$ cat src/rtl/fifo_pkg.sv
// Shared types and defaults for the FIFO and its UART drain stage.
package fifo_pkg;

  localparam int FIFO_WIDTH = 8;

  typedef enum logic [2:0] {
    IDLE,
    POP,
    LOAD,
    START,
    DATA,
    PARITY,
    STOP
  } tx_state_t;

endpackage

$ cat src/rtl/baud_tick_gen.sv
// Bit-period divider: one tick per CLK_DIV cycles while run is high.
// The count is held at zero whenever run is low, so each rise of run starts a fresh period.
module baud_tick_gen #(
  parameter int CLK_DIV = 16
) (
  input  logic clk,
  input  logic rst,
  input  logic run,
  output logic tick,
  output logic tick_next
);

  localparam int CW = (CLK_DIV > 1) ? $clog2(CLK_DIV) : 1;
  localparam logic [CW-1:0] LAST = CW'(CLK_DIV - 1);
  localparam logic [CW-1:0] PRE  = CW'(CLK_DIV - 2);

  logic [CW-1:0] cnt;

  // tick_next looks one cycle ahead so tick itself can come straight from a flop
  assign tick_next = run && (cnt == PRE);

  always_ff @(posedge clk) begin
    if (rst || !run) begin
      cnt <= '0;
    end else if (cnt == LAST) begin
      cnt <= '0;
    end else begin
      cnt <= cnt + CW'(1);
    end
  end

  always_ff @(posedge clk) begin
    if (rst) begin
      tick <= 1'b0;
    end else begin
      tick <= tick_next;
    end
  end

endmodule

$ cat src/rtl/fifo_uart_tx.sv
// FIFO drain stage: pops one byte per frame and shifts it out as start, data LSB first,
// optional parity and stop bits.
module fifo_uart_tx
  import fifo_pkg::*;
#(
  parameter int WIDTH      = FIFO_WIDTH,
  parameter int CLK_DIV    = 16,
  parameter int PARITY_EN  = 0,
  parameter int PARITY_ODD = 0,
  parameter int STOP_BITS  = 1
) (
  input  logic             clk,
  input  logic             rst,
  input  logic             tx_en,
  input  logic             fifo_empty_n,
  input  logic [WIDTH-1:0] fifo_data,
  output logic             fifo_rd_en,
  output logic             tx,
  output logic             busy,
  output logic             frame_done
);

  localparam int MAXB = (WIDTH > STOP_BITS) ? WIDTH : STOP_BITS;
  localparam int BW   = (MAXB > 1) ? $clog2(MAXB) : 1;
  localparam logic [BW-1:0] LAST_DATA = BW'(WIDTH - 1);
  localparam logic [BW-1:0] LAST_STOP = BW'(STOP_BITS - 1);

  tx_state_t        state, state_next;
  logic [BW-1:0]    bit_cnt, bit_cnt_next;
  logic [WIDTH-1:0] shreg, shreg_next;
  logic             parity_q, parity_next;
  logic             tx_next;
  logic             run, tick, tick_next;

  assign run  = (state == START) || (state == DATA) || (state == PARITY) || (state == STOP);
  assign busy = (state != IDLE);

  baud_tick_gen #(.CLK_DIV(CLK_DIV)) u_baud (
    .clk       (clk),
    .rst       (rst),
    .run       (run),
    .tick      (tick),
    .tick_next (tick_next)
  );

  always_comb begin
    state_next   = state;
    bit_cnt_next = bit_cnt;
    shreg_next   = shreg;
    parity_next  = parity_q;
    case (state)
      IDLE:   if (tx_en && fifo_empty_n) state_next = POP;
      POP:    state_next = LOAD;
      LOAD: begin
        shreg_next   = fifo_data;
        parity_next  = (^fifo_data) ^ (PARITY_ODD != 0);
        bit_cnt_next = '0;
        state_next   = START;
      end
      START:  if (tick) state_next = DATA;
      DATA: begin
        if (tick) begin
          shreg_next = shreg >> 1;
          if (bit_cnt == LAST_DATA) begin
            bit_cnt_next = '0;
            state_next   = (PARITY_EN != 0) ? PARITY : STOP;
          end else begin
            bit_cnt_next = bit_cnt + BW'(1);
          end
        end
      end
      PARITY: if (tick) state_next = STOP;
      STOP: begin
        if (tick) begin
          if (bit_cnt == LAST_STOP) begin
            bit_cnt_next = '0;
            state_next   = IDLE;
          end else begin
            bit_cnt_next = bit_cnt + BW'(1);
          end
        end
      end
      default: state_next = IDLE;
    endcase
  end

  // The line value is chosen from the next state so the tx flop lines up with the FSM
  always_comb begin
    tx_next = 1'b1;
    case (state_next)
      START:   tx_next = 1'b0;
      DATA:    tx_next = shreg_next[0];
      PARITY:  tx_next = parity_next;
      default: tx_next = 1'b1;
    endcase
  end

  always_ff @(posedge clk) begin
    if (rst) begin
      state      <= IDLE;
      bit_cnt    <= '0;
      shreg      <= '0;
      parity_q   <= 1'b0;
      tx         <= 1'b1;
      fifo_rd_en <= 1'b0;
      frame_done <= 1'b0;
    end else begin
      state      <= state_next;
      bit_cnt    <= bit_cnt_next;
      shreg      <= shreg_next;
      parity_q   <= parity_next;
      tx         <= tx_next;
      fifo_rd_en <= (state_next == POP);
      frame_done <= (state == STOP) && (bit_cnt == LAST_STOP) && tick_next;
    end
  end

endmodule
$ cat config.mk
export PLATFORM = asap7
export DESIGN_NAME = fifo_uart_tx
export DESIGN_NICKNAME = d
export VERILOG_FILES = /design/src/rtl/fifo_pkg.sv /design/src/rtl/baud_tick_gen.sv /design/src/rtl/fifo_uart_tx.sv
export SDC_FILE = /design/constraint.sdc
export NUM_CORES = 1
export LEC_CHECK = 0
export BUFFER_PORTS_ARGS = -buffer_cell BUFx4_ASAP7_75t_R
export CAP_MARGIN = 20
export CORE_ASPECT_RATIO = 1.4
export CORE_MARGIN = 1
export CORE_UTILIZATION = 58
export CORNER = BC
export CTS_CLUSTER_SIZE = 40
export DETAILED_ROUTE_END_ITERATION = 8
export GPL_TIMING_DRIVEN = 0
export PLACE_DENSITY = 0.92
export SLEW_MARGIN = 15
export SYNTH_ARGS = -nofsm -noshare
export SYNTH_HDL_FRONTEND = slang
export SYNTH_SLANG_ARGS = --single-unit
export TNS_END_PERCENT = 5
$ cat constraint.sdc
# times in ps, capacitances in fF
create_clock -name clk -period 210 [get_ports clk]
set_input_delay 21 -clock clk [delete_from_list [all_inputs] [get_ports clk]]
set_output_delay 21 -clock clk [all_outputs]
set_load 2 [all_outputs]
==> results of run 1 <==
flip-flops by register name, indices dropped and copies added (netlist names):
name and count:
bit_cnt 3, fifo_rd_en 1, frame_done 1, parity_q 1
shreg 8, state 3, tx 1, u_baud.cnt 4
u_baud.tick 1
critical path, stage by stage, from the launching register on:
cell	delay [ps]
DFFHQNx1	45
BUFx6f	19
NAND2x1	18
NOR2x2	30
OR2x2	31
OA21x2	21
NOR2x1	7
area by class of cell:
class / count / area share
sequential: 23 / 0.298
inverter: 21 / 0.0434
clock buffer: 4 / 0.0130
buffer: 7 / 0.0369
tap: 48 / 0.0622
multi-input combinational: 92 / 0.472
timing repair buffer: 17 / 0.0745
power by group through the flow:
stage	sequential (W)	combinational, W	clock (W)
after floorplan	0.000187	0.0000718	0
after global placement	0.000187	0.0000894	0
after detailed placement	0.000187	0.0000907	0
after CTS	0.000181	0.0000918	0.0000756
after global routing	0.000181	0.0000950	0.0000797
final	0.000181	0.0000915	0.0000746
cells by family after synthesis:
kind of cell	after synthesis
AO/OA/AOI/OAI	32
buffers and inverters	28
flip-flops	23
AND/OR/NAND/NOR	50
XOR/XNOR	10
worst max-delay path by stage:
stage               cells past startpoint               endpoint                 from
finish                                  6  shreg[2]$_SDFFE_PP0P_  state[2]$_SDFF_PP0_
global route                            6  shreg[2]$_SDFFE_PP0P_  state[2]$_SDFF_PP0_
CTS                                     6  shreg[2]$_SDFFE_PP0P_  state[2]$_SDFF_PP0_
detailed placement                      6          tx$_SDFF_PP1_  state[2]$_SDFF_PP0_
global placement                        6          tx$_SDFF_PP1_  state[2]$_SDFF_PP0_
floorplan                               6          tx$_SDFF_PP1_  state[2]$_SDFF_PP0_
per-stage QoR:
stage | std cells | hold WS [ps] | total power [W] | worst slack, ps | instance area, µm²
floorplan | 143 | 20.5 | 0.000258 | 37.0 | 19.1
global placement | 206 | 39.1 | 0.000276 | 27.3 | 22.1
detailed placement | 206 | 39.6 | 0.000278 | 26.0 | 22.1
CTS | 212 | 11.0 | 0.000348 | 27.8 | 22.5
global route | 212 | 10.9 | 0.000356 | 22.0 | 22.5
finish | 212 | 10.9 | 0.000347 | 27.8 | 22.5
layer usage:
| metal | up-vias | GRT usage | share of wire |
|---|---|---|---|
| M4 | 16 | 0.0142 | 0.043 |
| M5 | 0 | 0.0318 | 0.056 |
| M3 | 58 | 0.152 | 0.58 |
| M1 | 527 | - | - |
| M2 | 653 | 0.114 | 0.32 |
| M6 | 0 | 0 | 0 |
| M7 | - | 0 | 0 |
cells in the mapped netlist (all sizes together):
cell and number:
OR5 2, BUF 7, AND3 8, OR3 6
AO22 1, AND5 1, XNOR2 8, AOI21 3
AO32 1, AOI22 7, AO21 3, OA211 1
OAI21 2, INV 21, NAND3 1, OA21 10
NOR2 12, AND2 6, AO221 1, AND4 4
NAND2 4, OR2 2, OAI22 1, OR4 2
XOR2 2, NOR3 2, OA31 2, DFFHQN 23
placed cells by master (no fill, tap or decap), types with 2 or more instances in the layout:
master / count
DFFHQNx1: 23
AOI21x1: 3
BUFx4: 15
NAND2x1: 4
BUFx4f: 2
OA21x2: 10
XNOR2x2: 8
OR2x2: 2
AND4x1: 4
OR4x1: 2
OAI21x1: 2
NOR2x1: 11
OR3x1: 5
XOR2x2: 2
BUFx2: 7
OA31x2: 2
AO21x1: 3
AND2x2: 6
AOI22x1: 7
AND3x1: 7
OR5x1: 2
BUFx6f: 3
INVx1: 20
==> flow_summary_export.csv, run 1 <==
group,metric,value,unit
routing,via_per_inst,5.92,
timing,finalClockSkew,3.17,ps
timing,maxSlewHeadroom,0.841,
yosys,syn_area,19.1,µm²
worst_hold_path,min_path_type,"in2reg",
yosys,ys_types,36,
layout,multiInputGateArea,10.6,µm²
clocking,cts_root_buffer,"BUFx2",
routing,route.layer.m2.wl,97,µm
layout,nNetsFinal,177,
layout,fillCellCount,158,
timing,drv_slew,0,
timing,min_period_over_period,0.868,
worst_setup_path,reg2reg_depth,6,
yosys,synth_area_leaders,"DFFHQNx1 (35%), XNOR2x2 (6.7%), AOI22x1 (5.3%)",
die,dieArea,60.3,µm²
routing,antenna_left,0,
placed_design,gp_congestion,0.491,
worst_setup_path,crit_required,236,ps
worst_hold_path,hold_path_end,"fifo_rd_en$_SDFF_PP0_",
pwr,power.switching,0.0000977,W
pwr,power.density,15400,nW/µm²
pwr,comb_power_share,0.264,
layout,fin_util,0.722,
worst_setup_path,rrSetupSlack,28,ps
worst_setup_path,r2r-end,"shreg[2]$_SDFFE_PP0P_",
worst_setup_path,crit_type,"reg2reg",
clocking,ctsResizeCount,0,
layout,diodes,0,
global_routing,grt_pass1_vias,1310,
outcome,status,"completed",
routing,dr.pass1.iters,2,
pwr,ir_worst_vdd,0.00669,V
yosys,yosysTopAreaCellShare,0.351,
flow_run,drv_cap,0,
clocking,cts_tree,"done",
yosys,synth_fa_ha_area_frac,0,
die,core-area,31.1,µm²
routing,vias,1254,
timing,tightest_slew,51.0,ps
yosys,syn-num-nets,155,
yosys,synth_comb_area_leader,"simple AND/OR/NAND/NOR gates",
worst_hold_path,hp-start,"fifo_empty_n",
timing,rsz0062_at_grt,"no",
yosys,yosys.area_share.simple,0.262,
pwr,p_leak,15.0,nW
yosys,synth_seq_cells,23,
routing,drcViolationCount,0,
die,initial_core_util,0.614,
global_routing,track_usage,0.0652,
clocking,htree_levels,1,
yosys,synth_compound_area_frac,0.209,
clocking,postCtsSetupBuffers,0,
yosys,synth_warnings,1,
routing,drt_iter0_drc,27,
routing,post_drt_wl_per_cell,1.44,µm
worst_setup_path,startpoint_type,"register",
timing,tns,0,ps
die,row_count,24,
timing,setup_viol,0,
routing,route.m4.wl,13,µm
timing,fmax,5.49,GHz
clocking,clk_latency,36,ps
placed_design,io_buffers,15,
worst_setup_path,path_max_fanout,10,
clocking,path_clk_slew,28,ps
clocking,cts.hold.buffers_added,2,
routing,wl_m3,176,µm
die,die_h,8.79,µm
placed_design,post-dp-hpwl,253,µm
yosys,ys_seq_area_frac,0.351,
clocking,cts_sinks,23,
worst_setup_path,crit_path_end_kind,"register",
die,die_x,6.85,µm
pwr,p_clk_frac,0.215,
clocking,cts_max_path_buffers,2,
die,io-pin-count,16,
timing,period_needed,182,ps
global_routing,grt_first_pass_wirelength,523,µm
timing,hold_viol,0,
global_routing,grt_max_degree,13,
yosys,yosysTopAreaCell,"DFFHQNx1",
layout,ff_latch_area,6.71,µm²
worst_hold_path,whs_path_depth,3,
pwr,seq_power_share,0.521,
layout,drive_gt1_frac,0.396,
yosys,syn_inst,143,
yosys,synth_xor_area_frac,0.0838,
layout,area_growth,17.6,%
worst_setup_path,cp.arrival,209,ps
yosys,avgSynthCellArea,0.134,µm²
pwr,p_sw_frac,0.282,
clocking,numCtsBuffers,3,
global_routing,overflow,0,
pwr,p_int,0.000249,W
routing,wl,305,µm
worst_setup_path,rr_startpoint,"state[2]$_SDFF_PP0_",
(Power assumes the default switching activity.)
==> inputs of run 2 (changes only) <==
--- a/config.mk
+++ b/config.mk
@@ -14,9 +14,11 @@
 export CTS_CLUSTER_SIZE = 40
 export DETAILED_ROUTE_END_ITERATION = 8
 export GPL_TIMING_DRIVEN = 0
-export PLACE_DENSITY = 0.92
+export PLACE_DENSITY = 0.93
 export SLEW_MARGIN = 15
 export SYNTH_ARGS = -nofsm -noshare
 export SYNTH_HDL_FRONTEND = slang
+export SYNTH_HIERARCHICAL = 1
+export SYNTH_MINIMUM_KEEP_SIZE = 0
 export SYNTH_SLANG_ARGS = --single-unit
 export TNS_END_PERCENT = 5
==> run 2 against run 1 <==
  * Worst setup slack improved by 2.0 ps
  * Clock-buffer cell count did not move
  * Register-to-register slack improved by 8 ps
  * Critical path type is now reg2out
  * Largest cell class unchanged
==> flow_summary_export.csv, run 2 <==
group,metric,value,unit
die,row_count,24,
die,dieArea,59.4,µm²
yosys,syn_area,18.8,µm²
timing,maxSlewHeadroom,0.881,
clocking,ctsResizeCount,0,
layout,top_regs,"shreg x8, u_baud/cnt x4",
worst_setup_path,reg2reg_depth,7,
routing,drt_iter0_drc,39,
routing,via_per_inst,6.01,
routing,antenna_left,0,
timing,fmax,5.55,GHz
layout,area_growth,18.8,%
timing,setup_viol,0,
yosys,async_flop_share,0,
worst_hold_path,min_path_type,"in2reg",
global_routing,track_usage,0.0647,
layout,ff_latch_area,6.71,µm²
worst_setup_path,crit_slowest_cell,"DFFHQNx1",
worst_setup_path,cpPeakStageDelay,46,ps
routing,drcViolationCount,0,
clocking,numCtsBuffers,3,
worst_setup_path,r2r-end,"bit_cnt[2]$_SDFFE_PP0P_",
yosys,ys_types,33,
placed_design,post-place-ws,34.6,ps
yosys,yosysTopAreaCellShare,0.358,
worst_setup_path,crit_type,"reg2out",
yosys,synth_most_common_cell,"DFFHQNx1",
yosys,syn_inst,145,
clocking,cts_max_path_buffers,2,
clocking,cts.hold.buffers_added,2,
worst_setup_path,crit_required,189,ps
clocking,postCtsSetupBuffers,0,
worst_setup_path,crit_chain,"BUFx2 -> AND3x1 -> INVx1 -> BUFx4",
clocking,clk_latency,36,ps
routing,dr.pass1.iters,3,
layout,largest_reg_flops,8,
timing,min_period_over_period,0.858,
worst_setup_path,rrSetupSlack,36,ps
worst_setup_path,cp.arrival,159,ps
die,die_h,8.73,µm
yosys,syn-num-nets,157,
layout,multiInputGateArea,10.1,µm²
clocking,path_clk_slew,30,ps
layout,diodes,0,
worst_setup_path,path_buf_inv,3,
timing,hold_viol,0,
worst_setup_path,crit_path_end_kind,"output port",
die,initial_core_util,0.609,
layout,layout.cells.most_common,"DFFHQNx1",
worst_setup_path,rr_startpoint,"state[1]$_SDFF_PP0_",
timing,finalClockSkew,2.69,ps
outcome,status,"completed",
pwr,power.density,17200,nW/µm²
clocking,cts_root_buffer,"BUFx2",
yosys,synth_warnings,33,
clocking,cts_tree,"done",
flow_run,drv_cap,0,
timing,drv_slew,0,
pwr,p_leak,14.5,nW
placed_design,io_buffers,15,
worst_setup_path,path_max_fanout,10,
die,io-pin-count,16,
global_routing,grt_max_degree,14,
die,core-area,30.8,µm²
yosys,yosysTopAreaCell,"DFFHQNx1",
placed_design,gp_congestion,0.498,
timing,period_needed,180,ps
pwr,ir_worst_vdd,0.00749,V
global_routing,grt_pass1_vias,1247,
worst_setup_path,startpoint_type,"register",
timing,tightest_slew,38.1,ps
placed_design,post-dp-hpwl,237,µm
yosys,ys_seq_area_frac,0.358,
yosys,synth_seq_cells,23,
layout,nNetsFinal,179,
layout,fillCellCount,161,
layout,mostFrequentLayoutCells,"DFFHQNx1 (23), INVx1 (20), OA21x2 (15), BUFx4 (15), NOR2x1 (12)",
yosys,avgSynthCellArea,0.129,µm²
global_routing,overflow,0,
yosys,ys_top_cells_by_count,"DFFHQNx1 (23), INVx1 (20), OA21x2 (15)",
timing,setup_ws,29.8,ps
timing,tns,0,ps
die,die_x,6.81,µm
routing,post_drt_wl_per_cell,1.39,µm
clocking,cts_sinks,23,
worst_setup_path,endpoint,"busy",
clocking,htree_levels,1,
yosys,synth_area_leaders,"DFFHQNx1 (36%), OA21x2 (8.2%), XNOR2x2 (6.8%)",
yosys,ys_dominant_reg_cell,"DFFHQNx1",
layout,drive_gt1_frac,0.416,
worst_setup_path,startpoint,"state[0]$_SDFF_PP0_",
worst_setup_path,cp.depth,4,
timing,rsz0062_at_grt,"no",
routing,wl,298,µm
global_routing,grt_first_pass_wirelength,498,µm
worst_setup_path,critical-path-top-delay-family,"buffers and inverters",
layout,largest-register,"shreg",
routing,vias,1287,
## run 2: layer usage
metal	vias to the layer above	global-route usage	wire length, µm
M7	-	0	0
M6	0	0	0
M5	0	0.0223	10
M4	10	0.0171	22
M3	52	0.137	162
M2	699	0.135	104
M1	526	-	-
## run 2: layout make-up
cell class                      instances  area share
Buffer                                  9      0.0412
Clock buffer                            4      0.0203
Inverter                               22      0.0471
Multi-Input combinational cell         91       0.452
Sequential cell                        23       0.301
Tap cell                               48      0.0628
Timing Repair Buffer                   17      0.0753
## run 2: cell families after synthesis
family / synth area share
and+or+nand+nor: 0.217
AOI/OAI and AO/OA: 0.234
buffers and inverters: 0.105
DFF: 0.358
xor gates and xnor gates: 0.0863
## run 2: worst min-delay path, stage by stage
cell    delay (ps)
BUFx4           15
INVx1            8
AND3x1          13
## run 2: how the worst min path moves through the flow
stage           from                  endpoint  cells after the start
3_3_place_gp   tx_en     fifo_rd_en$_SDFF_PP0_                      2
6_report         rst  u_baud/cnt[1]$_SDFF_PP0_                      3
2_1_floorplan  tx_en     fifo_rd_en$_SDFF_PP0_                      1
3_5_place_dp   tx_en     fifo_rd_en$_SDFF_PP0_                      2
4_1_cts          rst  u_baud/cnt[1]$_SDFF_PP0_                      3
5_1_grt          rst  u_baud/cnt[1]$_SDFF_PP0_                      3
## run 2: report_power, final
part | internal (W) | leakage (nW) | switching, W
Combinational | 0.0000530 | 10.4 | 0.0000435
Sequential | 0.000178 | 3.75 | 0.00000511
Clock | 0.0000519 | 0.359 | 0.0000524
Total | 0.000283 | 14.5 | 0.000101
## run 2: stage by stage
step	instance area (µm²)	instances	util	hold WS [ps]	total power (W)
final	22.3	214	0.723	6.24	0.000384
after global routing	22.3	214	0.723	4.38	0.000393
after CTS	22.3	214	0.723	5.48	0.000384
after detailed placement	21.7	208	0.704	39.1	0.000285
after global placement	21.7	208	0.704	38.8	0.000284
after floorplan	18.7	145	-	20.5	0.000265
==> inputs of run 3 (changes only) <==
--- a/config.mk
+++ b/config.mk
@@ -9,12 +9,13 @@
 export CAP_MARGIN = 20
 export CORE_ASPECT_RATIO = 1.4
 export CORE_MARGIN = 1
-export CORE_UTILIZATION = 58
+export CORE_UTILIZATION = 52
 export CORNER = BC
 export CTS_CLUSTER_SIZE = 40
 export DETAILED_ROUTE_END_ITERATION = 8
 export GPL_TIMING_DRIVEN = 0
-export PLACE_DENSITY = 0.93
+export HOLD_SLACK_MARGIN = 10.0
+export PLACE_DENSITY = 0.88
 export SLEW_MARGIN = 15
 export SYNTH_ARGS = -nofsm -noshare
 export SYNTH_HDL_FRONTEND = slang
==> constraint.sdc (replaced) <==
# times in ps, capacitances in fF
create_clock -name clk -period 153 [get_ports clk]
set_input_delay 15.3 -clock clk [delete_from_list [all_inputs] [get_ports clk]]
set_output_delay 15.3 -clock clk [all_outputs]
set_load 2 [all_outputs]
==> run 3 against run 2 <==
  * The run now ends with negative setup slack unresolved
  * Worst setup slack worse by 43 ps
  * Wire length rose by 5.0%
  * Hold slack gained 6.4 ps
  * Register-to-register slack worse by 49 ps
  * Critical endpoint is now tx$_SDFF_PP1_
  * First-iteration DRC count shrank 46%
  * Global-route usage is 0.066 points higher
  * Total power up 30%
  * Final area rose by 4.8%
==> flow_summary_export.csv, run 3 (same netlist as run 2, synthesis figures left out) <==
group,metric,value,unit
global_routing,grt_pass1_vias,1335,
die,die_x,7.07,µm
pwr,power.switching,0.000139,W
worst_setup_path,cp.arrival,196,ps
timing,fmax,6.02,GHz
pwr,p_total,0.000499,W
clocking,path_clk_slew,28,ps
worst_setup_path,crit_slowest_cell,"DFFHQNx1",
timing,maxSlewHeadroom,0.883,
routing,wl_m3,170,µm
layout,largest-register,"shreg",
global_routing,track_usage,0.0654,
flow_run,drv_cap,0,
worst_setup_path,cpPeakStageDelay,42,ps
outcome,failed_checks,"negative setup slack",
timing,drv_slew,0,
routing,dr.pass1.iters,2,
timing,min_period_over_period,1.09,
pwr,power.density,21400,nW/µm²
die,die_h,9.10,µm
worst_setup_path,crit_path_end_kind,"register",
worst_setup_path,rr_startpoint,"state[2]$_SDFF_PP0_",
timing,hold_viol,0,
timing,period_needed,166,ps
clocking,cts_root_buffer,"BUFx2",
clocking,cts_max_path_buffers,2,
global_routing,grt_max_degree,13,
clocking,cts_sinks,23,
pwr,p_leak,15.8,nW
die,row_count,26,
worst_setup_path,reg2reg_depth,6,
placed_design,post-dp-hpwl,227,µm
worst_hold_path,min_path_type,"in2reg",
clocking,cts_tree,"done",
layout,layout.cells.most_common,"DFFHQNx1",
routing,route.m4.wl,19,µm
outcome,status,"finished with violations",
pwr,p_sw_frac,0.278,
worst_setup_path,endpoint,"tx$_SDFF_PP1_",
layout,largest_reg_flops,8,
worst_hold_path,hp-start,"rst",
layout,diodes,0,
clocking,htree_levels,1,
placed_design,gp_congestion,0.502,
routing,antenna_left,0,
routing,via_per_inst,5.93,
worst_setup_path,startpoint_type,"register",
pwr,comb_power_share,0.287,
layout,drive_gt1_frac,0.466,
die,core-area,35.3,µm²
worst_setup_path,path_max_fanout,5,
die,initial_core_util,0.532,
routing,drcViolationCount,0,
routing,drt_iter0_drc,21,
timing,setup_viol,13,
worst_setup_path,crit_type,"reg2reg",
placed_design,io_buffers,15,
global_routing,grt_first_pass_wirelength,548,µm
global_routing,overflow,0,
layout,top_regs,"shreg x8, u_baud/cnt x4",
layout,mostFrequentLayoutCells,"DFFHQNx1 (23), INVx1 (19), OA21x2 (15)",
pwr,ir_worst_vdd,0.00806,V
clocking,clk_latency,36,ps
timing,finalClockSkew,2.81,ps
timing,rsz0062_at_grt,"yes",
routing,wl,313,µm
pwr,p_int,0.000361,W
clocking,numCtsBuffers,3,
routing,vias,1365,
worst_setup_path,cp.depth,6,
worst_setup_path,crit_required,183,ps
layout,nNetsFinal,191,
die,io-pin-count,16,
layout,final_cell_area,23.4,µm²
placed_design,dpl-instance-area,21.8,µm²
worst_setup_path,critical-path-top-delay-family,"compound AO/OA/AOI/OAI gates",
worst_setup_path,crit_chain,"BUFx6f -> OR4x1 -> AO221x1 -> OA31x2 -> NAND3x1 -> AO221x2",
routing,post_drt_wl_per_cell,1.36,µm
routing,route.layer.m2.wl,106,µm
worst_setup_path,startpoint,"state[2]$_SDFF_PP0_",
pwr,seq_power_share,0.504,
timing,setup_ws,-13.0,ps
layout,fillCellCount,177,
worst_setup_path,rrSetupSlack,-13,ps
layout,area_growth,24.6,%
worst_setup_path,path_buf_inv,1,
worst_setup_path,r2r-end,"tx$_SDFF_PP1_",
die,dieArea,64.4,µm²
timing,tightest_slew,37.3,ps
pwr,p_clk_frac,0.209,
-- run 3: changes by cell type in the layout (fill, tap and decap cells not counted), sizes merged --
cell / before / now
BUF: 30 / 42
-- run 3: worst min path at each step --
| stage | to | slack [ps] | depth (start not counted) |
|---|---|---|---|
| finish | u_baud/cnt[1]$_SDFF_PP0_ | 13 | 4 |
| floorplan | fifo_rd_en$_SDFF_PP0_ | 15 | 1 |
| global route | u_baud/cnt[1]$_SDFF_PP0_ | 10 | 4 |
| detailed placement | fifo_rd_en$_SDFF_PP0_ | 33 | 2 |
| CTS | u_baud/cnt[1]$_SDFF_PP0_ | 11 | 4 |
| global placement | fifo_rd_en$_SDFF_PP0_ | 33 | 2 |
-- run 3: through the flow --
| stage | std cells | hold slack, ps | setup slack [ps] | utilization | TNS [ps] |
|---|---|---|---|---|---|
| global route | 230 | 10.1 | -16.4 | 0.663 | -154 |
| floorplan | 145 | 14.8 | -11.0 | - | -75.9 |
| finish | 230 | 12.7 | -13.0 | 0.663 | -106 |
| detailed placement | 212 | 33.2 | -19.9 | 0.618 | -181 |
| global placement | 212 | 33.1 | -17.5 | 0.618 | -157 |
| CTS | 230 | 11.2 | -11.3 | 0.662 | -86.2 |
-- run 3: cell type report --
type,instances,area (µm²),share of cell area
multi-input cells,91,10.1,0.432
flip-flops and latches,23,6.71,0.287
repair buffers,29,2.67,0.114
well taps,52,1.52,0.0649
inverters,22,1.06,0.0456
plain buffers,9,1.02,0.0437
clock buffers,4,0.292,0.0125
-- run 3: what timing repair did --
item / CTS / global route
hold buffers: 7 / 0
pin swaps: 1 / 0
endpoints found under the setup margin: 13 / 14
hold endpoints to repair: 6 / 0
gates resized for setup: 6 / 1
gates cloned: 1 / 0
setup buffers: 6 / 0
-- run 3: worst min-delay path, stage by stage --
cell	delay [ps]
BUFx2	10
BUFx4	16
INVx1	8
AND3x1	13
-- run 3: power groups by stage --
stage | combinational (W) | clock (W) | sequential, W
after floorplan | 0.000104 | 0 | 0.000259
after global placement | 0.000129 | 0 | 0.000260
after detailed placement | 0.000130 | 0 | 0.000260
after CTS | 0.000143 | 0.000106 | 0.000251
after global routing | 0.000148 | 0.000111 | 0.000252
final | 0.000143 | 0.000104 | 0.000251
-- run 3: metal layers --
metal / track usage / part of all wire
M2: 0.118 / 0.34
M3: 0.150 / 0.54
M4: 0.0168 / 0.061
M5: 0.0282 / 0.054
M6: 0 / 0
M7: 0 / 0
